[src/rtl/ahb2apb_bridge.sv]
// AHB-Lite to APB bridge: one APB transfer per accepted AHB NONSEQ/SEQ transfer.
// Optional build macro AHB2APB_PREADY_EN: when defined, PREADY/PSLVERR are honoured
// (APB wait states and error responses); otherwise every ACCESS lasts one cycle
// and the error states are never entered.

`ifndef AHB_ADDR_WIDTH
`define AHB_ADDR_WIDTH 32
`endif
`ifndef AHB_DATA_WIDTH
`define AHB_DATA_WIDTH 32
`endif

module ahb2apb_bridge #(
  parameter int unsigned PADDR_W = 16
) (
  input  logic                       HCLK,
  input  logic                       HRESETn,
  input  logic                       HSEL,
  input  logic [`AHB_ADDR_WIDTH-1:0] HADDR,
  input  logic [1:0]                 HTRANS,
  input  logic                       HWRITE,
  input  logic [2:0]                 HSIZE,
  input  logic [`AHB_DATA_WIDTH-1:0] HWDATA,
  input  logic                       HREADY,
  output logic                       HREADYOUT,
  output logic [1:0]                 HRESP,
  output logic [`AHB_DATA_WIDTH-1:0] HRDATA,
  output logic                       PSEL,
  output logic                       PENABLE,
  output logic                       PWRITE,
  output logic [PADDR_W-1:0]         PADDR,
  output logic [`AHB_DATA_WIDTH-1:0] PWDATA,
  input  logic [`AHB_DATA_WIDTH-1:0] PRDATA,
  input  logic                       PREADY,
  input  logic                       PSLVERR
);

  localparam int unsigned DW = `AHB_DATA_WIDTH;

  typedef enum logic [2:0] {
    ST_IDLE   = 3'd0,
    ST_SETUP  = 3'd1,
    ST_ACCESS = 3'd2,
    ST_ERR1   = 3'd3,
    ST_ERR2   = 3'd4
  } state_e;

  state_e               state_q, state_d;
  logic [PADDR_W-1:0]   paddr_q, paddr_d;
  logic                 pwrite_q, pwrite_d;
  logic [DW-1:0]        pwdata_q, pwdata_d;

  logic                 pready_c;
  logic                 pslverr_c;
  logic                 done_c;
  logic                 accept_c;

`ifdef AHB2APB_PREADY_EN
  assign pready_c  = PREADY;
  assign pslverr_c = PSLVERR;
  logic unused_ok;
  assign unused_ok = &{1'b0, HSIZE, HTRANS[0], HADDR};
`else
  // APB completion is implied; the handshake ports stay on the boundary but are ignored
  assign pready_c  = 1'b1;
  assign pslverr_c = 1'b0;
  logic unused_ok;
  assign unused_ok = &{1'b0, HSIZE, HTRANS[0], HADDR, PREADY, PSLVERR};
`endif

  // Successful ACCESS completion, and acceptance of a new AHB transfer
  always_comb begin
    done_c   = (state_q == ST_ACCESS) & pready_c & ~pslverr_c;
    accept_c = HSEL & HTRANS[1] & HREADY &
               ((state_q == ST_IDLE) | done_c | (state_q == ST_ERR2));
  end

  // Bridge state and APB address/control/write-data holding registers
  always_ff @(posedge HCLK or negedge HRESETn) begin
    if (!HRESETn) begin
      state_q  <= ST_IDLE;
      paddr_q  <= '0;
      pwrite_q <= 1'b0;
      pwdata_q <= '0;
    end else begin
      state_q  <= state_d;
      paddr_q  <= paddr_d;
      pwrite_q <= pwrite_d;
      pwdata_q <= pwdata_d;
    end
  end

  // Next-state logic; address/control captured on accept, write data at end of SETUP
  always_comb begin
    state_d  = state_q;
    paddr_d  = paddr_q;
    pwrite_d = pwrite_q;
    pwdata_d = pwdata_q;
    if (accept_c) begin
      paddr_d  = HADDR[PADDR_W-1:0];
      pwrite_d = HWRITE;
    end
    case (state_q)
      ST_IDLE:   if (accept_c) state_d = ST_SETUP;
      ST_SETUP: begin
        state_d  = ST_ACCESS;
        pwdata_d = HWDATA;
      end
      ST_ACCESS: begin
        if (pready_c) begin
          if (pslverr_c)     state_d = ST_ERR1;
          else if (accept_c) state_d = ST_SETUP;
          else               state_d = ST_IDLE;
        end
      end
      ST_ERR1:   state_d = ST_ERR2;
      ST_ERR2:   state_d = accept_c ? ST_SETUP : ST_IDLE;
      default:   state_d = ST_IDLE;
    endcase
  end

  // Per-state APB strobes and AHB response; HRDATA/HREADYOUT pass through in ACCESS
  always_comb begin
    PSEL      = 1'b0;
    PENABLE   = 1'b0;
    HREADYOUT = 1'b1;
    HRESP     = 2'b00;
    HRDATA    = '0;
    PWDATA    = pwdata_q;
    case (state_q)
      ST_SETUP: begin
        PSEL      = 1'b1;
        HREADYOUT = 1'b0;
        PWDATA    = HWDATA;
      end
      ST_ACCESS: begin
        PSEL      = 1'b1;
        PENABLE   = 1'b1;
        HREADYOUT = done_c;
        HRDATA    = PRDATA;
      end
      ST_ERR1: begin
        HREADYOUT = 1'b0;
        HRESP     = 2'b01;
      end
      ST_ERR2: begin
        HRESP     = 2'b01;
      end
      default: ;
    endcase
  end

  assign PADDR  = paddr_q;
  assign PWRITE = pwrite_q;

endmodule
[config.mk]
export PLATFORM = ihp-sg13g2
export DESIGN_NAME = ahb2apb_bridge
export DESIGN_NICKNAME = d
export VERILOG_FILES = /design/src/rtl/ahb2apb_bridge.sv
export SDC_FILE = /design/constraint.sdc
export NUM_CORES = 1
export LEC_CHECK = 0
export ABC_AREA = 0
export BUFFER_PORTS_ARGS = -buffer_cell sg13g2_buf_2
export CAP_MARGIN = 20
export CORE_ASPECT_RATIO = 1.1
export CORE_MARGIN = 25
export CORE_UTILIZATION = 40
export DETAILED_ROUTE_END_ITERATION = 10
export PLACE_DENSITY_LB_ADDON = 0.3
export SYNTH_ARGS = -nofsm -noshare
export SYNTH_HDL_FRONTEND = slang
export SYNTH_SLANG_ARGS = --single-unit
[constraint.sdc]
create_clock -name HCLK -period 1.2 [get_ports HCLK]
set_clock_uncertainty 0.1 [all_clocks]
set_input_delay 0.06 -clock HCLK [delete_from_list [all_inputs] [get_ports HCLK]]
set_output_delay 0.06 -clock HCLK [all_outputs]
set_load 0.005 [all_outputs]
[ihp-sg13g2_excerpts/config.mk]
# Excerpt of ihp-sg13g2/config.mk
# The design's config.mk overrides what is set with ?=.
export DONT_USE_CELLS += \
sg13g2_lgcp_1 \
sg13g2_sighold \
sg13g2_slgcp_1 \
sg13g2_dfrbp_2
export CORE_MARGIN ?= 17.5
export PLACE_DENSITY ?= 0.65
export MIN_ROUTING_LAYER    ?= Metal2
export MAX_ROUTING_LAYER    ?= Metal5
[ihp-sg13g2_excerpts/tech.lef]
# Excerpt of ihp-sg13g2/lef/sg13g2_tech.lef
LAYER Metal1
  TYPE ROUTING ;
  DIRECTION HORIZONTAL ;
  PITCH 0.42 ;
  WIDTH 0.16 ;
END Metal1
LAYER Metal2
  TYPE ROUTING ;
  DIRECTION VERTICAL ;
  PITCH 0.48 ;
  WIDTH 0.20 ;
END Metal2
LAYER Metal3
  TYPE ROUTING ;
  DIRECTION HORIZONTAL ;
  PITCH 0.42 ;
  WIDTH 0.20 ;
END Metal3
LAYER Metal4
  TYPE ROUTING ;
  DIRECTION VERTICAL ;
  PITCH 0.48 ;
  WIDTH 0.20 ;
END Metal4
LAYER Metal5
  TYPE ROUTING ;
  DIRECTION HORIZONTAL ;
  PITCH 0.42 ;
  WIDTH 0.20 ;
END Metal5
# Excerpt of ihp-sg13g2/lef/sg13g2_stdcell.lef
SITE CoreSite
  CLASS CORE ;
  SIZE 0.48 BY 3.78 ;
END CoreSite
[ihp-sg13g2_excerpts/setRC.tcl]
# Excerpt of ihp-sg13g2/setRC.tcl
# Resistance in kohm and capacitance in pF, per um of wire. Final timing uses extracted values instead.
set_layer_rc -layer Metal2 -resistance 2.53519E-03 -capacitance 1.69121E-04
set_layer_rc -layer Metal3 -resistance 1.54329E-03 -capacitance 1.82832E-04
set_layer_rc -layer Metal4 -resistance 6.31424E-04 -capacitance 1.66454E-04
set_layer_rc -layer Metal5 -resistance 6.84051E-04 -capacitance 8.57431E-05
set_wire_rc -signal -resistance 2.07259E-03 -capacitance 1.73072E-04
set_wire_rc -clock -resistance 2.48603E-03 -capacitance 1.44812E-04
[ihp-sg13g2_excerpts/cells.lib]
/* An excerpt, not the whole library; the values are those that the flow read. It holds, for a
   selection of cell families, the type with the most instances after synthesis of the first run. It
   also covers part of the worst setup path after synthesis of the first run. Some of that path's
   arcs have their delay table, in full. Of an arc's conditions, only those that set its delay on
   the path are kept. Everything else is left out. */
/* ihp-sg13g2/lib/sg13g2_stdcell_typ_1p20V_25C.lib */
library (sg13g2_stdcell_typ_1p20V_25C) {
  delay_model : table_lookup;
  capacitive_load_unit (1,pf);
  leakage_power_unit : "1pW";
  time_unit : "1ns";
  voltage_unit : "1V";
  nom_temperature : 25;
  nom_voltage : 1.2;
  operating_conditions (sg13g2_stdcell_typ_1p20V_25C) {
    process : 1;
    temperature : 25;
    voltage : 1.2;
  }
  lu_table_template (TIMING_DELAY_7x7ds1) {
    variable_1 : input_net_transition;
    variable_2 : total_output_net_capacitance;
  }
  cell (sg13g2_and2_1) {
    area : 9.072;
    cell_leakage_power : 137.61;
    pin (X) {
      direction : "output";
      function : "(A*B)";
    }
    pin (A) {
      direction : "input";
      capacitance : 0.00254256;
      rise_capacitance : 0.00254437;
      fall_capacitance : 0.00254074;
    }
    pin (B) {
      direction : "input";
      capacitance : 0.00253612;
      rise_capacitance : 0.0025895;
      fall_capacitance : 0.00248274;
    }
  }
  cell (sg13g2_buf_8) {
    area : 23.5872;
    cell_leakage_power : 692.69;
    pin (X) {
      direction : "output";
      function : "A";
      timing () {
        related_pin : "A";
        timing_sense : positive_unate;
        timing_type : combinational;
        cell_rise (TIMING_DELAY_7x7ds1) {
          index_1 ("0.0186, 0.0966, 0.174, 0.3294, 0.6408, 1.263, 2.5074");
          index_2 ("0.001, 0.1872, 0.312, 0.5184, 0.864, 1.44, 2.4");
          values ( \
            "0.0558704, 0.128711, 0.172578, 0.244419, 0.365035, 0.565099, 0.898737", \
            "0.0936785, 0.167695, 0.211413, 0.283443, 0.403843, 0.604508, 0.938082", \
            "0.118276, 0.194256, 0.23788, 0.309986, 0.430223, 0.630608, 0.964049", \
            "0.153844, 0.234287, 0.277558, 0.348997, 0.468887, 0.668695, 1.00243", \
            "0.202884, 0.292883, 0.335451, 0.406911, 0.526009, 0.725633, 1.05896", \
            "0.269509, 0.377137, 0.419155, 0.489546, 0.608051, 0.806617, 1.13888", \
            "0.359444, 0.487487, 0.536873, 0.606497, 0.725066, 0.923544, 1.25452" \
          );
        }
      }
    }
    pin (A) {
      direction : "input";
      capacitance : 0.00856578;
      rise_capacitance : 0.00870885;
      fall_capacitance : 0.00842272;
    }
  }
  cell (sg13g2_dfrbpq_1) {
    area : 48.9888;
    cell_leakage_power : 510.516;
    pin (Q) {
      direction : "output";
      function : "IQ";
    }
    pin (CLK) {
      direction : "input";
      capacitance : 0.00276968;
      rise_capacitance : 0.00296935;
      fall_capacitance : 0.00253673;
    }
    pin (D) {
      direction : "input";
      capacitance : 0.00141962;
      rise_capacitance : 0.00140953;
      fall_capacitance : 0.00142972;
    }
    pin (RESET_B) {
      direction : "input";
      capacitance : 0.00508666;
      rise_capacitance : 0.00509659;
      fall_capacitance : 0.00507838;
    }
    ff (IQ,IQN) {
      clear : "RESET_B'";
      clocked_on : "CLK";
      next_state : "D";
    }
  }
  cell (sg13g2_mux2_1) {
    area : 18.144;
    cell_leakage_power : 246.339;
    pin (X) {
      direction : "output";
      function : "(!S*A0)+(S*A1)";
      timing () {
        related_pin : "S";
        timing_sense : negative_unate;
        timing_type : combinational;
        when : "(A0 * !A1)";
        cell_fall (TIMING_DELAY_7x7ds1) {
          index_1 ("0.0186, 0.0966, 0.174, 0.3294, 0.6408, 1.263, 2.5074");
          index_2 ("0.001, 0.0234, 0.039, 0.0648, 0.108, 0.18, 0.3");
          values ( \
            "0.138607, 0.204684, 0.240811, 0.299048, 0.395457, 0.555442, 0.821987", \
            "0.171992, 0.237997, 0.274246, 0.332492, 0.428918, 0.58914, 0.855724", \
            "0.193266, 0.259153, 0.295551, 0.353757, 0.450214, 0.610351, 0.876965", \
            "0.223782, 0.289763, 0.326061, 0.384371, 0.480781, 0.640974, 0.90745", \
            "0.268417, 0.334422, 0.370815, 0.429111, 0.525507, 0.685743, 0.952196", \
            "0.330238, 0.396961, 0.433315, 0.491585, 0.588106, 0.748273, 1.01484", \
            "0.412935, 0.481315, 0.517845, 0.576458, 0.672935, 0.833431, 1.0999" \
          );
        }
      }
    }
    pin (A0) {
      direction : "input";
      capacitance : 0.00278055;
      rise_capacitance : 0.00282301;
      fall_capacitance : 0.00273808;
    }
    pin (A1) {
      direction : "input";
      capacitance : 0.00288461;
      rise_capacitance : 0.0029269;
      fall_capacitance : 0.00284232;
    }
    pin (S) {
      direction : "input";
      capacitance : 0.00505031;
      rise_capacitance : 0.00509659;
      fall_capacitance : 0.00500403;
    }
  }
  cell (sg13g2_nand2b_1) {
    area : 9.072;
    pin (Y) {
      direction : "output";
      function : "!(!A_N*B)";
      timing () {
        related_pin : "B";
        timing_sense : negative_unate;
        timing_type : combinational;
        cell_fall (TIMING_DELAY_7x7ds1) {
          index_1 ("0.0186, 0.0966, 0.174, 0.3294, 0.6408, 1.263, 2.5074");
          index_2 ("0.001, 0.0234, 0.039, 0.0648, 0.108, 0.18, 0.3");
          values ( \
            "0.0378554, 0.132506, 0.196462, 0.302053, 0.478916, 0.773413, 1.26427", \
            "0.0611691, 0.167966, 0.232847, 0.338875, 0.515902, 0.81089, 1.30158", \
            "0.0754259, 0.198831, 0.266945, 0.37446, 0.551809, 0.846785, 1.33795", \
            "0.0940075, 0.24977, 0.326231, 0.441276, 0.622631, 0.918241, 1.40941", \
            "0.118875, 0.329258, 0.423382, 0.556032, 0.754215, 1.0608, 1.55492", \
            "0.15409, 0.447406, 0.570418, 0.737968, 0.97323, 1.31611, 1.83709", \
            "0.205912, 0.609021, 0.783527, 1.00924, 1.31097, 1.72908, 2.32408" \
          );
        }
      }
    }
    pin (A_N) {
      direction : "input";
      capacitance : 0.00224218;
      rise_capacitance : 0.0022721;
      fall_capacitance : 0.00221226;
    }
    pin (B) {
      direction : "input";
      capacitance : 0.00302537;
      rise_capacitance : 0.00314371;
      fall_capacitance : 0.00290704;
    }
  }
}
* After elaboration in Yosys (flattened, before gate mapping)
Cells that the tools add are included.
** Cells by class
- Equal/unequal tests :: 5
- Muxes and demuxes :: 9
- Bitwise logic cells :: 5
- Reduce and logical (&&, ||, !) cells :: 5
** Operators with widths (number)
- 2-to-1 mux 32 bit :: 2
- case mux 3 bit (4 select lines) :: 1
- OR reduction 2 bit :: 4
- == test 3 x 2 -> 1 bit, second input constant :: 2
- 2-to-1 mux 1 bit :: 5
- bitwise AND 1 bit :: 3
- == test 3 x 1 -> 1 bit, second input constant :: 1
- == test 3 bit, second input constant :: 1
- logical NOT 3 bit :: 1
- 2-to-1 mux 3 bit :: 1
- != test 2 bit, second input constant :: 1
- bitwise OR 1 bit :: 2
** Word-level totals
- Bits in registers :: 52
- Bits of input ports :: 108
- Output and inout port bits :: 86

* Depth between registers and ports, before layout
Gate-level depths: netlist of the first run.
- Word-level depth :: 6
- Gate-level depth with buffers :: 5
- Depth with buffers taken out :: 3

* Least setup slack after synthesis of the first run
OpenSTA, ideal clock, no wires.
- Path kind :: reg-to-reg
- Start point :: register state_q[0]
- End point :: register pwdata_q[10]
- Library setup time :: 127 ps
- Arrival :: 736 ps
- Required time :: 973 ps
- Path slack :: 238 ps
- Cell stages (with the launch flop) :: 6
- Path buffers :: 2
- Cells stage by stage :: dfrbpq_1 -> nand2b_1 -> nor2_2 -> buf_8 -> buf_16 -> mux2_1
** Between the ends
- Cells in the longest elaborated chain, start to end :: 2
** Ends and longest elaborated chain
- start: declaration :: RTL line 48 : state_e state_q, state_d;
- start signal: assignment :: RTL line 86 : state_q <= state_d;
- == test 3 x 1 -> 1 bit
- 2-to-1 mux 32 bit
- named net PWDATA[10] :: RTL line 32 : output logic [`AHB_DATA_WIDTH-1:0] PWDATA,
- end signal: assignment :: RTL line 89 : pwdata_q <= pwdata_d;
- end: declaration :: RTL line 51 : logic [DW-1:0] pwdata_q, pwdata_d;
The timed path passes the listed nets, and every way through them passes these cells.
A chain may end at the register's enable or synchronous reset.

* Worst setup path after layout of the first run
- Start point :: register state_q[2]
- End point :: output HRDATA[16]
** Between the ends
- Cells in the longest elaborated chain, start to end :: 2
** Ends and longest elaborated chain
- == test 3 x 2 -> 1 bit :: RTL line 130 : case (state_q)
- 2-to-1 mux 32 bit :: RTL line 130
- end: declaration :: RTL line 27 : output logic [`AHB_DATA_WIDTH-1:0] HRDATA,
No other way between the ends.

* Use of the excerpt's cells after synthesis of the first run
** Cells by type
- dfrbpq_1 :: number 52, area 2547.4 µm²
- mux2_1 :: number 41, area 743.9 µm²
- and2_1 :: number 32, area 290.3 µm²
- buf_8 :: number 5, area 117.9 µm²
- nand2b_1 :: number 1, area 9.1 µm²
- other types (14) :: number 24, area 462.7 µm²
- total :: number 155, area 4171.3 µm²

* Slew, load and delay along the worst setup path after synthesis of the first run
OpenSTA, ideal clock, no wires.
** Launch
- Path kind :: reg-to-reg
- Launch clock arrival :: 0.0000 ns
** Arcs
- dfrbpq_1 :: arc CLK->Q, transitions rise->rise, input transition 0.0000 ns, fanout 4, output load 0.0177 pF, arc delay 0.1959 ns, output arrival 0.1959 ns
- nand2b_1 :: arc B->Y, transitions rise->fall, input transition 0.0813 ns, fanout 3, output load 0.0133 pF, arc delay 0.1139 ns, output arrival 0.3099 ns
- nor2_2 :: arc B->Y, transitions fall->rise, input transition 0.0933 ns, fanout 1, output load 0.0087 pF, arc delay 0.0786 ns, output arrival 0.3885 ns
- buf_8 :: arc A->X, transitions rise->rise, input transition 0.0660 ns, fanout 7, output load 0.0724 pF, arc delay 0.1070 ns, output arrival 0.4956 ns
- buf_16 :: arc A->X, transitions rise->rise, input transition 0.0505 ns, fanout 10, output load 0.0510 pF, arc delay 0.0813 ns, output arrival 0.5769 ns
- mux2_1 :: arc S->X, transitions rise->fall, input transition 0.0280 ns, fanout 2, output load 0.0064 pF, arc delay 0.1586 ns, output arrival 0.7355 ns
** End of the path
- Arrival :: 0.7355 ns
- Required time :: 0.9734 ns
- Path slack :: 0.2379 ns

==> impl_metrics.prom, run 1 <==
# TYPE chip_impl_metric gauge
chip_impl_info{name="critical_path.cell_chain",value="buf_1 > buf_8 > nor3_2 > buf_2 > buf_8 > and2_1 > buf_2"} 1
chip_impl_metric{name="grt_pass1_vias",unit=""} 2246
chip_impl_metric{name="critical-path-max-stage-delay",unit="ns"} 0.19
chip_impl_metric{name="clk_transition_reported_paths",unit="ns"} 0.05
chip_impl_metric{name="track_usage",unit="%"} 7.75
chip_impl_info{name="cts_tree",value="done"} 1
chip_impl_metric{name="route.detailed.drc",unit=""} 0
chip_impl_metric{name="grt_start_max_net_pins",unit=""} 9
chip_impl_metric{name="setup_viol",unit=""} 64
chip_impl_metric{name="drt_iter0_markers",unit=""} 120
chip_impl_metric{name="global_route.overflow_total",unit=""} 0
chip_impl_metric{name="tightestPinTransition",unit="ns"} 0.203
chip_impl_metric{name="synth_nets",unit=""} 263
chip_impl_info{name="critical_path_source_type",value="register"} 1
chip_impl_metric{name="area_delta_synth_final",unit="%"} 69.6
chip_impl_metric{name="switching_share",unit="%"} 17.8
chip_impl_info{name="critical-path-top-delay-family",value="buffers and inverters"} 1
chip_impl_info{name="topRoutingLayerUsed",value="Metal4"} 1
chip_impl_metric{name="number_of_max_fanout_violations_in_the_final_report",unit=""} 0
chip_impl_metric{name="core_box_area",unit="µm²"} 9850
chip_impl_info{name="grt_setup_unrepaired",value="yes"} 1
chip_impl_metric{name="number_of_rows_in_the_core_area",unit=""} 27
chip_impl_info{name="violations",value="setup timing"} 1
chip_impl_info{name="worst_setup_path_end_kind",value="output port"} 1
chip_impl_metric{name="n_fill_cell",unit=""} 401
chip_impl_info{name="layout_common_cells",value="buf_2, dfrbpq_1, dlygate4sd3_1"} 1
chip_impl_metric{name="drv_slew",unit=""} 0
chip_impl_metric{name="dp_slack",unit="ns"} 0.0492
chip_impl_metric{name="netlist_area",unit="µm²"} 4170
chip_impl_metric{name="syn-mean-instance-area",unit="µm²"} 26.9
chip_impl_metric{name="vdd.ir_drop.worst",unit="µV"} 7530
chip_impl_metric{name="place_hpwl",unit="µm"} 9940
chip_impl_metric{name="num_io_pins",unit=""} 194
chip_impl_metric{name="power_density",unit="nW/µm²"} 634
chip_impl_metric{name="ys_types",unit=""} 19
chip_impl_metric{name="setup_tns",unit="ns"} -1.61
chip_impl_metric{name="worst_slew_margin_rel",unit="%"} 91.9
chip_impl_metric{name="worst-endpoint-arrival",unit="ns"} 1.10
chip_impl_metric{name="globalplace.congestion",unit=""} 0.642
chip_impl_metric{name="die_h",unit="µm"} 157
chip_impl_metric{name="fmaxAchievable",unit="GHz"} 0.795
chip_impl_metric{name="routedLengthmetal2",unit="µm"} 7260
chip_impl_metric{name="die_area",unit="µm²"} 23200
chip_impl_metric{name="ctsHtreeMaxLevel",unit=""} 3
chip_impl_metric{name="p_int",unit="mW"} 3.69
chip_impl_metric{name="n_antenna_cell",unit=""} 0
chip_impl_info{name="outcome",value="complete, but fails checks"} 1
chip_impl_metric{name="total_switching_power",unit="µW"} 800
chip_impl_metric{name="number_of_cts_inserted_buffers",unit=""} 9
chip_impl_metric{name="combinational_power_share",unit="%"} 21.8
chip_impl_metric{name="clkPwrFrac",unit="%"} 14.5
chip_impl_metric{name="drt_antenna_net_count",unit=""} 0
chip_impl_metric{name="finalHoldViolations",unit=""} 0
chip_impl_metric{name="start_util",unit="%"} 42.4
chip_impl_info{name="cts_root_buf",value="buf_4"} 1
chip_impl_metric{name="final_worst_path_period_need",unit="ns"} 1.26
chip_impl_metric{name="die-width",unit="µm"} 147
chip_impl_metric{name="crit_buf_inv",unit=""} 5
chip_impl_metric{name="layout_setup_ws",unit="ns"} -0.0586
chip_impl_metric{name="antenna_violations_before_repair",unit=""} 0
chip_impl_metric{name="timing.critical_path.required",unit="ns"} 1.04
chip_impl_metric{name="synthCells",unit=""} 155
chip_impl_info{name="critical_path_type",value="register to output port"} 1
chip_impl_metric{name="synth_warnings",unit=""} 1
chip_impl_metric{name="worst-path-max-fanout",unit=""} 8
chip_impl_metric{name="layout_worst_path_cycle_share",unit="%"} 105
chip_impl_metric{name="cap_viol_max_count",unit=""} 0
chip_impl_metric{name="clk-insertion-delay-late",unit="ns"} 0.23
chip_impl_metric{name="vias",unit=""} 2151
chip_impl_metric{name="taps",unit=""} 0
chip_impl_metric{name="drt-pass1-iter-count",unit=""} 4
chip_impl_metric{name="final_net_count",unit=""} 537
chip_impl_metric{name="drt_wl_total",unit="µm"} 13700
chip_impl_metric{name="drt-vias-per-instance",unit=""} 4.99
chip_impl_metric{name="share_of_total_power_in_sequential_cells",unit="%"} 63.6
chip_impl_metric{name="clockBufferDepth",unit=""} 2
chip_impl_metric{name="detailroute.wirelength.metal3",unit="µm"} 6270
chip_impl_info{name="most_frequent_standard_cell_in_the_layout_excluding_fill_and_tap_cells",value="buf_2"} 1
chip_impl_metric{name="cts.sink_count",unit=""} 52
chip_impl_metric{name="route.detailed.wl_per_inst",unit="µm"} 31.7
chip_impl_info{name="hold_path_class",value="primary input to register"} 1
chip_impl_metric{name="grt_first_pass_wirelength",unit="µm"} 18500
chip_impl_metric{name="cellLeakagePower",unit="nW"} 252
chip_impl_metric{name="placement.io_buffers",unit=""} 170
chip_impl_metric{name="share_of_final_layout_standard_cells_stronger_than_drive_strength_1",unit="%"} 50.3
chip_impl_info{name="critical-path-slowest-cell",value="dfrbpq_2"} 1
chip_impl_metric{name="seq_area_frac_synth",unit="%"} 61.1
chip_impl_metric{name="wl_metal4",unit="µm"} 127
chip_impl_metric{name="ys_ff_latch",unit=""} 52
[through the flow]
stage          util (%)  power, mW  hold WS, ns  instances  cell area [µm²]
6_report           71.8       4.49       0.0123        431             7070
5_1_grt            71.8       4.66       0.0132        431             7070
4_1_cts            70.2       4.46     0.000474        422             6910
3_5_place_dp       57.0       3.66        0.152        338             5610
3_3_place_gp       57.0       3.64        0.150        338             5610
2_1_floorplan         -       3.18       0.0570        155             4170
[flip-flops by register name, indices dropped and copies added (netlist names)]
| name | flops |
|---|---|
| PADDR | 16 |
| PWRITE | 1 |
| pwdata_q | 32 |
| state_q | 3 |
[synthesized netlist by cell type (all sizes together)]
cell type,number,area (µm²)
nand2,1,7.26
inv,1,7.26
nor3,1,16.3
nor2,2,18.1
tielo,1,7.26
dfrbpq,52,2550
buf,10,307
nand2b,1,9.07
or2,1,9.07
mux2,49,904
and2,32,290
nor2b,2,21.8
a21o,1,12.7
and4,1,14.5
[final cells by class]
cell class                 count  area [µm²]  share of cell area [%]
clock buffer                   9         131                    1.85
clock inverter                 4        21.8                   0.308
inverter                       1        7.26                   0.103
multi-input combinational     91        1300                    18.4
sequential                    52        2550                    36.1
tie                            1        7.26                   0.103
timing repair buffer         273        3050                    43.1
[routing by layer]
| metal | vias to the layer above | track usage, % |
|---|---|---|
| Metal1 | 1116 | - |
| Metal2 | 1003 | 19.5 |
| Metal3 | 32 | 12.3 |
| Metal4 | 0 | 0 |
| Metal5 | - | 0 |
[power by group through the flow]
stage	registers (mW)	logic, mW	clock network (mW)
2_1_floorplan	2.86	0.322	0
3_3_place_gp	2.88	0.762	0
3_5_place_dp	2.88	0.778	0
4_1_cts	2.86	0.940	0.659
5_1_grt	2.88	1.05	0.731
6_report	2.86	0.979	0.652
[cell families after synthesis]
| family | Yosys count | share of synthesized area, % |
|---|---|---|
| multiplexers | 49 | 21.7 |
| AND/OR/NAND/NOR | 41 | 9.26 |
| other | 1 | 0.174 |
| flip-flops | 52 | 61.1 |
| AO/OA/AOI/OAI | 1 | 0.304 |
| buffers and inverters | 11 | 7.53 |
[worst min-delay path: stages]
cell and delay, ns:
buf_2 0.06, mux2_1 0.12, buf_1 0.07
[path summary, 6_finish.rpt]
| path | endpoint | slack, ns | start | cells after the start |
|---|---|---|---|---|
| worst max-delay path | HRDATA[16] | -0.06 | state_q[2]$_DFFE_PN0P_ | 7 |
| worst min-delay path | pwdata_q[13]$_DFF_PN0_ | 0.01 | HWDATA[13] | 3 |
| worst max register to register | PADDR[1]$_DFFE_PN0P_ | 0.06 | state_q[2]$_DFFE_PN0P_ | 6 |
| worst min register to register | PADDR[13]$_DFFE_PN0P_ | 0.22 | PADDR[13]$_DFFE_PN0P_ | 1 |
| max in group asynchronous | PADDR[5]$_DFFE_PN0P_ | 0.36 | HRESETn | 3 |
| min in group asynchronous | pwdata_q[21]$_DFF_PN0_ | 0.36 | HRESETn | 2 |
[what timing repair did]
| action | 4_1_cts | 5_1_grt |
|---|---|---|
| hold endpoints to repair | 52 | 0 |
| hold buffers | 49 | 0 |
| pin swaps | 2 | 5 |
| setup endpoints to repair | 56 | 64 |
| resized for setup | 21 | 12 |
| setup buffers | 22 | 9 |
Power figures use the tool's default switching activity.
==> run 2, diff against run 1 <==
--- a/config.mk
+++ b/config.mk
@@ -12,7 +12,9 @@
 export CORE_MARGIN = 25
 export CORE_UTILIZATION = 40
 export DETAILED_ROUTE_END_ITERATION = 10
-export PLACE_DENSITY_LB_ADDON = 0.3
+export GPL_ROUTABILITY_DRIVEN = 1
+export MAX_ROUTING_LAYER = Metal4
+export PLACE_DENSITY_LB_ADDON = 0.1
 export SYNTH_ARGS = -nofsm -noshare
 export SYNTH_HDL_FRONTEND = slang
 export SYNTH_SLANG_ARGS = --single-unit
==> run 2 against run 1 <==
- critical path depth down 1
- sequential power hardly changed
- clock power about the same
- via count decreased by 3.5%
- fmax shrank 2.2%
- total power decreased by 0.12%
- largest power group unchanged
- combinational power barely moved
- highest routed layer unchanged
- the flow still finishes with violations (setup timing)
- wire length shrank 0.95%
- hold slack improved by 0.0040 ns
==> impl_metrics.prom, run 2 (synthesis gave the netlist of run 1 again) <==
# TYPE chip_impl_metric gauge
chip_impl_metric{name="route.detailed.drc",unit=""} 0
chip_impl_metric{name="die-width",unit="µm"} 147
chip_impl_metric{name="die_area",unit="µm²"} 23200
chip_impl_info{name="critical_path_source_type",value="register"} 1
chip_impl_metric{name="global_route.overflow_total",unit=""} 0
chip_impl_metric{name="p_int",unit="mW"} 3.69
chip_impl_info{name="worst_setup_path_end_kind",value="output port"} 1
chip_impl_metric{name="grt_first_pass_wirelength",unit="µm"} 17800
chip_impl_metric{name="worst-path-max-fanout",unit=""} 8
chip_impl_metric{name="clockBufferDepth",unit=""} 2
chip_impl_metric{name="area_delta_synth_final",unit="%"} 71.8
chip_impl_info{name="layout_common_cells",value="buf_2, dlygate4sd3_1, dfrbpq_1"} 1
chip_impl_metric{name="combinational_power_share",unit="%"} 21.8
chip_impl_metric{name="placement.io_buffers",unit=""} 170
chip_impl_metric{name="n_fill_cell",unit=""} 424
chip_impl_metric{name="core_box_area",unit="µm²"} 9850
chip_impl_metric{name="grt_pass1_vias",unit=""} 2247
chip_impl_metric{name="tightestPinTransition",unit="ns"} 0.230
chip_impl_metric{name="clk-insertion-delay-late",unit="ns"} 0.24
chip_impl_info{name="violations",value="setup timing"} 1
chip_impl_metric{name="timing.critical_path.required",unit="ns"} 1.04
chip_impl_metric{name="die_h",unit="µm"} 157
chip_impl_metric{name="n_antenna_cell",unit=""} 0
chip_impl_metric{name="cell_count_after_placement",unit=""} 338
chip_impl_metric{name="dp_slack",unit="ns"} 0.0397
chip_impl_metric{name="cellLeakagePower",unit="nW"} 245
chip_impl_metric{name="layout_worst_path_cycle_share",unit="%"} 107
chip_impl_metric{name="largest_register_ff_count",unit=""} 32
chip_impl_metric{name="number_of_cts_inserted_buffers",unit=""} 9
chip_impl_metric{name="share_of_total_power_in_sequential_cells",unit="%"} 63.6
chip_impl_metric{name="number_of_max_fanout_violations_in_the_final_report",unit=""} 0
chip_impl_info{name="cts_root_buf",value="buf_4"} 1
chip_impl_metric{name="vdd.ir_drop.worst",unit="µV"} 5480
chip_impl_metric{name="cts.sink_count",unit=""} 52
chip_impl_metric{name="fmaxAchievable",unit="GHz"} 0.777
chip_impl_metric{name="worst_slew_margin_rel",unit="%"} 90.8
chip_impl_metric{name="final_worst_path_period_need",unit="ns"} 1.29
chip_impl_metric{name="ctsHtreeMaxLevel",unit=""} 3
chip_impl_metric{name="final_net_count",unit=""} 538
chip_impl_metric{name="layout_setup_ws",unit="ns"} -0.0872
chip_impl_metric{name="area.sequential",unit="µm²"} 2550
chip_impl_metric{name="track_usage",unit="%"} 10.3
chip_impl_info{name="cts_tree",value="done"} 1
chip_impl_metric{name="globalplace.congestion",unit=""} 0.818
chip_impl_metric{name="start_util",unit="%"} 42.4
chip_impl_metric{name="use_metal2",unit="%"} 18.0
chip_impl_metric{name="clk_transition_reported_paths",unit="ns"} 0.06
chip_impl_metric{name="clkPwrFrac",unit="%"} 14.5
chip_impl_metric{name="route.detailed.wl_per_inst",unit="µm"} 31.3
chip_impl_metric{name="cap_viol_max_count",unit=""} 0
chip_impl_metric{name="share_of_final_layout_standard_cells_stronger_than_drive_strength_1",unit="%"} 50.0
chip_impl_metric{name="switching_share",unit="%"} 17.6
chip_impl_info{name="most_frequent_standard_cell_in_the_layout_excluding_fill_and_tap_cells",value="buf_2"} 1
chip_impl_metric{name="drv_slew",unit=""} 0
chip_impl_metric{name="drt-vias-per-instance",unit=""} 4.80
chip_impl_metric{name="drt-pass1-iter-count",unit=""} 4
chip_impl_metric{name="setup_viol",unit=""} 34
chip_impl_info{name="critical_path_type",value="register to output port"} 1
chip_impl_metric{name="taps",unit=""} 0
chip_impl_metric{name="number_of_rows_in_the_core_area",unit=""} 27
chip_impl_info{name="grt_setup_unrepaired",value="yes"} 1
chip_impl_metric{name="antenna_violations_before_repair",unit=""} 0
chip_impl_metric{name="multi_input_area",unit="µm²"} 1310
chip_impl_info{name="registers.top_by_ff_count",value="pwdata_q"} 1
chip_impl_metric{name="total_power",unit="mW"} 4.48
chip_impl_metric{name="grt_start_max_net_pins",unit=""} 9
chip_impl_metric{name="finalHoldViolations",unit=""} 0
chip_impl_metric{name="finish.cell_count_without_fillers",unit=""} 432
chip_impl_metric{name="place_hpwl",unit="µm"} 9780
chip_impl_metric{name="power_density",unit="nW/µm²"} 625
chip_impl_metric{name="global_route.usage.metal4",unit="%"} 0
chip_impl_info{name="most_crowded_layer_gr",value="Metal2"} 1
chip_impl_metric{name="total_switching_power",unit="µW"} 789
chip_impl_metric{name="num_io_pins",unit=""} 194
chip_impl_metric{name="grtUsagemetal3",unit="%"} 12.2
chip_impl_info{name="hold_path_class",value="primary input to register"} 1
chip_impl_metric{name="drt_wl_total",unit="µm"} 13500
chip_impl_metric{name="drt_iter0_markers",unit=""} 91
chip_impl_metric{name="worst-endpoint-arrival",unit="ns"} 1.13
chip_impl_metric{name="vias",unit=""} 2075
chip_impl_info{name="outcome",value="complete, but fails checks"} 1
chip_impl_metric{name="drt_antenna_net_count",unit=""} 0
==> run 2: layout make-up <==
cell class | count | area share [%]
sequential | 52 | 35.6
timing repair buffer | 274 | 43.8
inverter | 1 | 0.152
multi-input combinational | 91 | 18.2
tie | 1 | 0.101
clock inverter | 4 | 0.304
clock buffer | 9 | 1.82
==> run 2: final timing paths <==
kind                                        start                      to  slack (ns)  cells after the start
max in group asynchronous                 HRESETn    PADDR[8]$_DFFE_PN0P_        0.31                      4
max reg2reg                state_q[2]$_DFFE_PN0P_  pwdata_q[26]$_DFF_PN0_        0.06                      7
min                                    HWDATA[27]  pwdata_q[27]$_DFF_PN0_        0.02                      3
min reg2reg                 PADDR[11]$_DFFE_PN0P_   PADDR[11]$_DFFE_PN0P_        0.22                      1
max                        state_q[2]$_DFFE_PN0P_               PWDATA[8]       -0.09                      6
min in group asynchronous                 HRESETn  pwdata_q[23]$_DFF_PN0_        0.30                      2
==> run 2: power by group through the flow <==
stage          Sequential [mW]  Combinational (mW)  Clock (mW)
5_1_grt                   2.87                1.06       0.744
3_3_place_gp              2.88               0.766           0
4_1_cts                   2.85               0.936       0.671
3_5_place_dp              2.87               0.773           0
6_report                  2.85               0.978       0.652
2_1_floorplan             2.86               0.322           0
==> run 2: worst max-delay path: stages (launching register included) <==
cell and delay (ns):
dfrbpq_2 0.20, nand2b_1 0.11, nor2_2 0.12, buf_2 0.11, buf_8 0.08, mux2_1 0.17, buf_2 0.09
==> run 2: timing repair <==
action,CTS,global route
pin swaps,17,11
hold buffers,50,1
resized for setup,24,10
setup endpoints to repair,59,63
hold endpoints to repair,50,1
setup buffers,28,10
==> run 2: per-stage QoR <==
step	utilization [%]	instance area, µm²	hold WS [ns]	setup TNS (ns)
after global routing	72.8	7170	0.00707	-6.96
after floorplan	-	4170	0.0570	0
after detailed placement	57.1	5620	0.153	0
after global placement	57.1	5620	0.149	0
after CTS	70.9	6980	0.00356	-3.06
final	72.8	7170	0.0163	-2.11
==> run 2: layer usage <==
layer | wire, µm | vias to the layer above
Metal3 | 6220 | 6
Metal5 | 0 | -
Metal4 | 9 | 0
Metal1 | - | 1114
Metal2 | 7300 | 955
==> run 3, diff against run 2 <==
--- a/config.mk
+++ b/config.mk
@@ -14,7 +14,7 @@
 export DETAILED_ROUTE_END_ITERATION = 10
 export GPL_ROUTABILITY_DRIVEN = 1
 export MAX_ROUTING_LAYER = Metal4
-export PLACE_DENSITY_LB_ADDON = 0.1
+export PLACE_DENSITY = 0.91
 export SYNTH_ARGS = -nofsm -noshare
 export SYNTH_HDL_FRONTEND = slang
 export SYNTH_SLANG_ARGS = --single-unit
==> run 3 against run 2 <==
- the run still ends with setup timing unresolved
- worst setup slack better by 0.018 ns
- sequential power about the same
- critical path depth unchanged
- flip-flop and latch count unchanged
- non-clock buffer count up 1
- combinational power about the same
- critical path type unchanged
- critical endpoint is now PWDATA[19]
- largest cell class unchanged
==> impl_metrics.prom, run 3 (synthesis gave the netlist of run 1 again) <==
# TYPE chip_impl_metric gauge
chip_impl_info{name="most_frequent_standard_cell_in_the_layout_excluding_fill_and_tap_cells",value="buf_2"} 1
chip_impl_info{name="hold_path_class",value="primary input to register"} 1
chip_impl_metric{name="vias",unit=""} 2125
chip_impl_metric{name="setup_viol",unit=""} 57
chip_impl_metric{name="global_route.overflow_total",unit=""} 0
chip_impl_metric{name="n_fill_cell",unit=""} 399
chip_impl_metric{name="drt_iter0_markers",unit=""} 116
chip_impl_info{name="reg2reg_from",value="state_q[2]$_DFFE_PN0P_"} 1
chip_impl_info{name="critical_path.reg2reg.endpoint",value="PADDR[1]$_DFFE_PN0P_"} 1
chip_impl_metric{name="layout_setup_ws",unit="ns"} -0.0692
chip_impl_metric{name="globalplace.congestion",unit=""} 0.816
chip_impl_metric{name="postPlaceCellArea",unit="µm²"} 5640
chip_impl_info{name="layout_common_cells",value="buf_2, dfrbpq_1, dlygate4sd3_1"} 1
chip_impl_metric{name="grt_first_pass_wirelength",unit="µm"} 19700
chip_impl_metric{name="number_of_rows_in_the_core_area",unit=""} 27
chip_impl_info{name="critical-path-top-delay-family",value="buffers and inverters"} 1
chip_impl_metric{name="final_worst_path_period_need",unit="ns"} 1.27
chip_impl_info{name="critical_path_type",value="register to output port"} 1
chip_impl_metric{name="drt_antenna_net_count",unit=""} 0
chip_impl_info{name="grt_setup_unrepaired",value="yes"} 1
chip_impl_metric{name="drt-vias-per-instance",unit=""} 4.91
chip_impl_metric{name="finish.cell_count_without_fillers",unit=""} 433
chip_impl_metric{name="timing.critical_path.required",unit="ns"} 1.04
chip_impl_metric{name="grt_pass1_vias",unit=""} 2308
chip_impl_info{name="violations",value="setup timing"} 1
chip_impl_metric{name="dp_slack",unit="ns"} 0.0358
chip_impl_metric{name="die_area",unit="µm²"} 23200
chip_impl_info{name="cts_root_buf",value="buf_4"} 1
chip_impl_metric{name="crit_buf_inv",unit=""} 3
chip_impl_metric{name="clockBufferDepth",unit=""} 2
chip_impl_metric{name="worst_slew_margin_rel",unit="%"} 91.3
chip_impl_metric{name="cap_viol_max_count",unit=""} 0
chip_impl_metric{name="area_delta_synth_final",unit="%"} 71.0
chip_impl_info{name="worst_hold_startpoint",value="HWDATA[29]"} 1
chip_impl_metric{name="clk_transition_reported_paths",unit="ns"} 0.05
chip_impl_metric{name="share_of_final_layout_standard_cells_stronger_than_drive_strength_1",unit="%"} 50.3
chip_impl_metric{name="wl_metal4",unit="µm"} 429
chip_impl_metric{name="antenna_violations_before_repair",unit=""} 0
chip_impl_metric{name="clk-insertion-delay-late",unit="ns"} 0.23
chip_impl_metric{name="drt-pass1-iter-count",unit=""} 4
chip_impl_metric{name="final_net_count",unit=""} 539
chip_impl_metric{name="die-width",unit="µm"} 147
chip_impl_metric{name="core_box_area",unit="µm²"} 9850
chip_impl_metric{name="fmaxAchievable",unit="GHz"} 0.788
chip_impl_metric{name="finalHoldViolations",unit=""} 0
chip_impl_metric{name="cellLeakagePower",unit="nW"} 251
chip_impl_metric{name="ctsHtreeMaxLevel",unit=""} 3
chip_impl_info{name="whs_endpoint",value="pwdata_q[29]$_DFF_PN0_"} 1
chip_impl_metric{name="number_of_max_fanout_violations_in_the_final_report",unit=""} 0
chip_impl_metric{name="cell_count_after_placement",unit=""} 339
chip_impl_metric{name="routedLengthmetal2",unit="µm"} 7750
chip_impl_metric{name="tightestPinTransition",unit="ns"} 0.219
chip_impl_metric{name="grt_start_max_net_pins",unit=""} 9
chip_impl_metric{name="vdd.ir_drop.worst",unit="µV"} 20100
chip_impl_metric{name="place_hpwl",unit="µm"} 10100
chip_impl_info{name="critical_path.cell_chain",value="nand2b_2 > nor2_2 > buf_8 > buf_16 > mux2_1 > buf_2"} 1
chip_impl_metric{name="critical-path-max-stage-delay",unit="ns"} 0.19
chip_impl_metric{name="critical_path_stages",unit=""} 6
chip_impl_metric{name="worst-endpoint-arrival",unit="ns"} 1.11
chip_impl_metric{name="worst-r2r-setup-slack",unit="ns"} 0.06
chip_impl_metric{name="total_power",unit="mW"} 4.50
chip_impl_info{name="critical-path-slowest-cell",value="dfrbpq_2"} 1
chip_impl_metric{name="detailroute.wirelength.metal3",unit="µm"} 6020
chip_impl_metric{name="die_h",unit="µm"} 157
chip_impl_metric{name="start_util",unit="%"} 42.4
chip_impl_metric{name="num_io_pins",unit=""} 194
chip_impl_metric{name="utilization",unit="%"} 72.4
chip_impl_metric{name="route.detailed.drc",unit=""} 0
chip_impl_metric{name="placement.io_buffers",unit=""} 170
chip_impl_metric{name="hold-path-cell-count",unit=""} 3
chip_impl_metric{name="power_density",unit="nW/µm²"} 631
chip_impl_metric{name="worst-path-max-fanout",unit=""} 8
chip_impl_metric{name="drv_slew",unit=""} 0
chip_impl_info{name="registers.top_by_ff_count",value="pwdata_q"} 1
chip_impl_metric{name="drt_wl_total",unit="µm"} 14200
chip_impl_metric{name="cts.sink_count",unit=""} 52
chip_impl_metric{name="rr_worst_depth",unit=""} 6
chip_impl_metric{name="track_usage",unit="%"} 11.4
chip_impl_metric{name="taps",unit=""} 0
chip_impl_metric{name="n_antenna_cell",unit=""} 0
chip_impl_info{name="cts_tree",value="done"} 1
chip_impl_metric{name="number_of_cts_inserted_buffers",unit=""} 9
chip_impl_info{name="outcome",value="complete, but fails checks"} 1
chip_impl_info{name="critical_path_source_type",value="register"} 1
chip_impl_metric{name="final_design_area_no_fill",unit="µm²"} 7130
chip_impl_metric{name="largest_register_ff_count",unit=""} 32
chip_impl_metric{name="route.detailed.wl_per_inst",unit="µm"} 32.8
chip_impl_metric{name="layout_worst_path_cycle_share",unit="%"} 106
chip_impl_info{name="worst_setup_path_end_kind",value="output port"} 1
## run 3: cell types whose count changed in the layout (fill, tap and decap cells not counted), sizes merged
cell / delta
buf: +3
dlygate4sd3: -2
## run 3: routing by layer
layer   share of wire [%]  vias to the layer above  global-route usage [%]
Metal3                 42                       37                    11.7
Metal4                3.0                        0                   0.506
Metal1                  -                     1114                       -
Metal5                  0                        -                       -
Metal2                 55                      974                    21.9
## run 3: metrics by stage
stage / TNS [ns] / hold slack (ns)
CTS: -2.10 / 0.00343
global placement: 0 / 0.149
finish: -1.73 / 0.0147
floorplan: 0 / 0.0570
global route: -6.67 / 0.00657
detailed placement: 0 / 0.150
## run 3: what timing repair did
item | in CTS | in global routing
endpoints found under the setup margin | 64 | 83
hold endpoints to repair | 49 | 0
setup buffers | 26 | 9
gates resized for setup | 26 | 10
hold buffers | 49 | 0
pin swaps | 3 | 5
## run 3: final cells by class
type | count | area [µm²] | share of cell area, %
tie cells | 1 | 7.26 | 0.102
clock buffers | 9 | 131 | 1.83
clock inverters | 4 | 21.8 | 0.305
inverters | 1 | 7.26 | 0.102
flip-flops and latches | 52 | 2550 | 35.8
repair buffers | 275 | 3100 | 43.4
multi-input cells | 91 | 1320 | 18.4
## run 3: worst register-to-register path: stages (launching register included)
cell and delay (ns):
dfrbpq_2 0.19, buf_1 0.07, buf_2 0.08, nand2_1 0.04, and4_2 0.24, buf_8 0.12
mux2_2 0.18
## run 3: how the worst max path moves through the flow
stage                            from                endpoint  slack (ns)
2_1_floorplan  state_q[0]$_DFFE_PN0P_  pwdata_q[10]$_DFF_PN0_        0.24
3_3_place_gp   state_q[0]$_DFFE_PN0P_               PWDATA[2]        0.11
3_5_place_dp   state_q[0]$_DFFE_PN0P_              PWDATA[25]        0.04
4_1_cts        state_q[2]$_DFFE_PN0P_              PWDATA[18]       -0.08
5_1_grt        state_q[2]$_DFFE_PN0P_              PWDATA[19]       -0.15
6_report       state_q[2]$_DFFE_PN0P_              PWDATA[19]       -0.07
## run 3: report_power, final
part	internal, mW	total (mW)	switching, mW
sequential	2.77	2.86	0.0885
combinational	0.641	1.00	0.360
clock	0.286	0.640	0.354
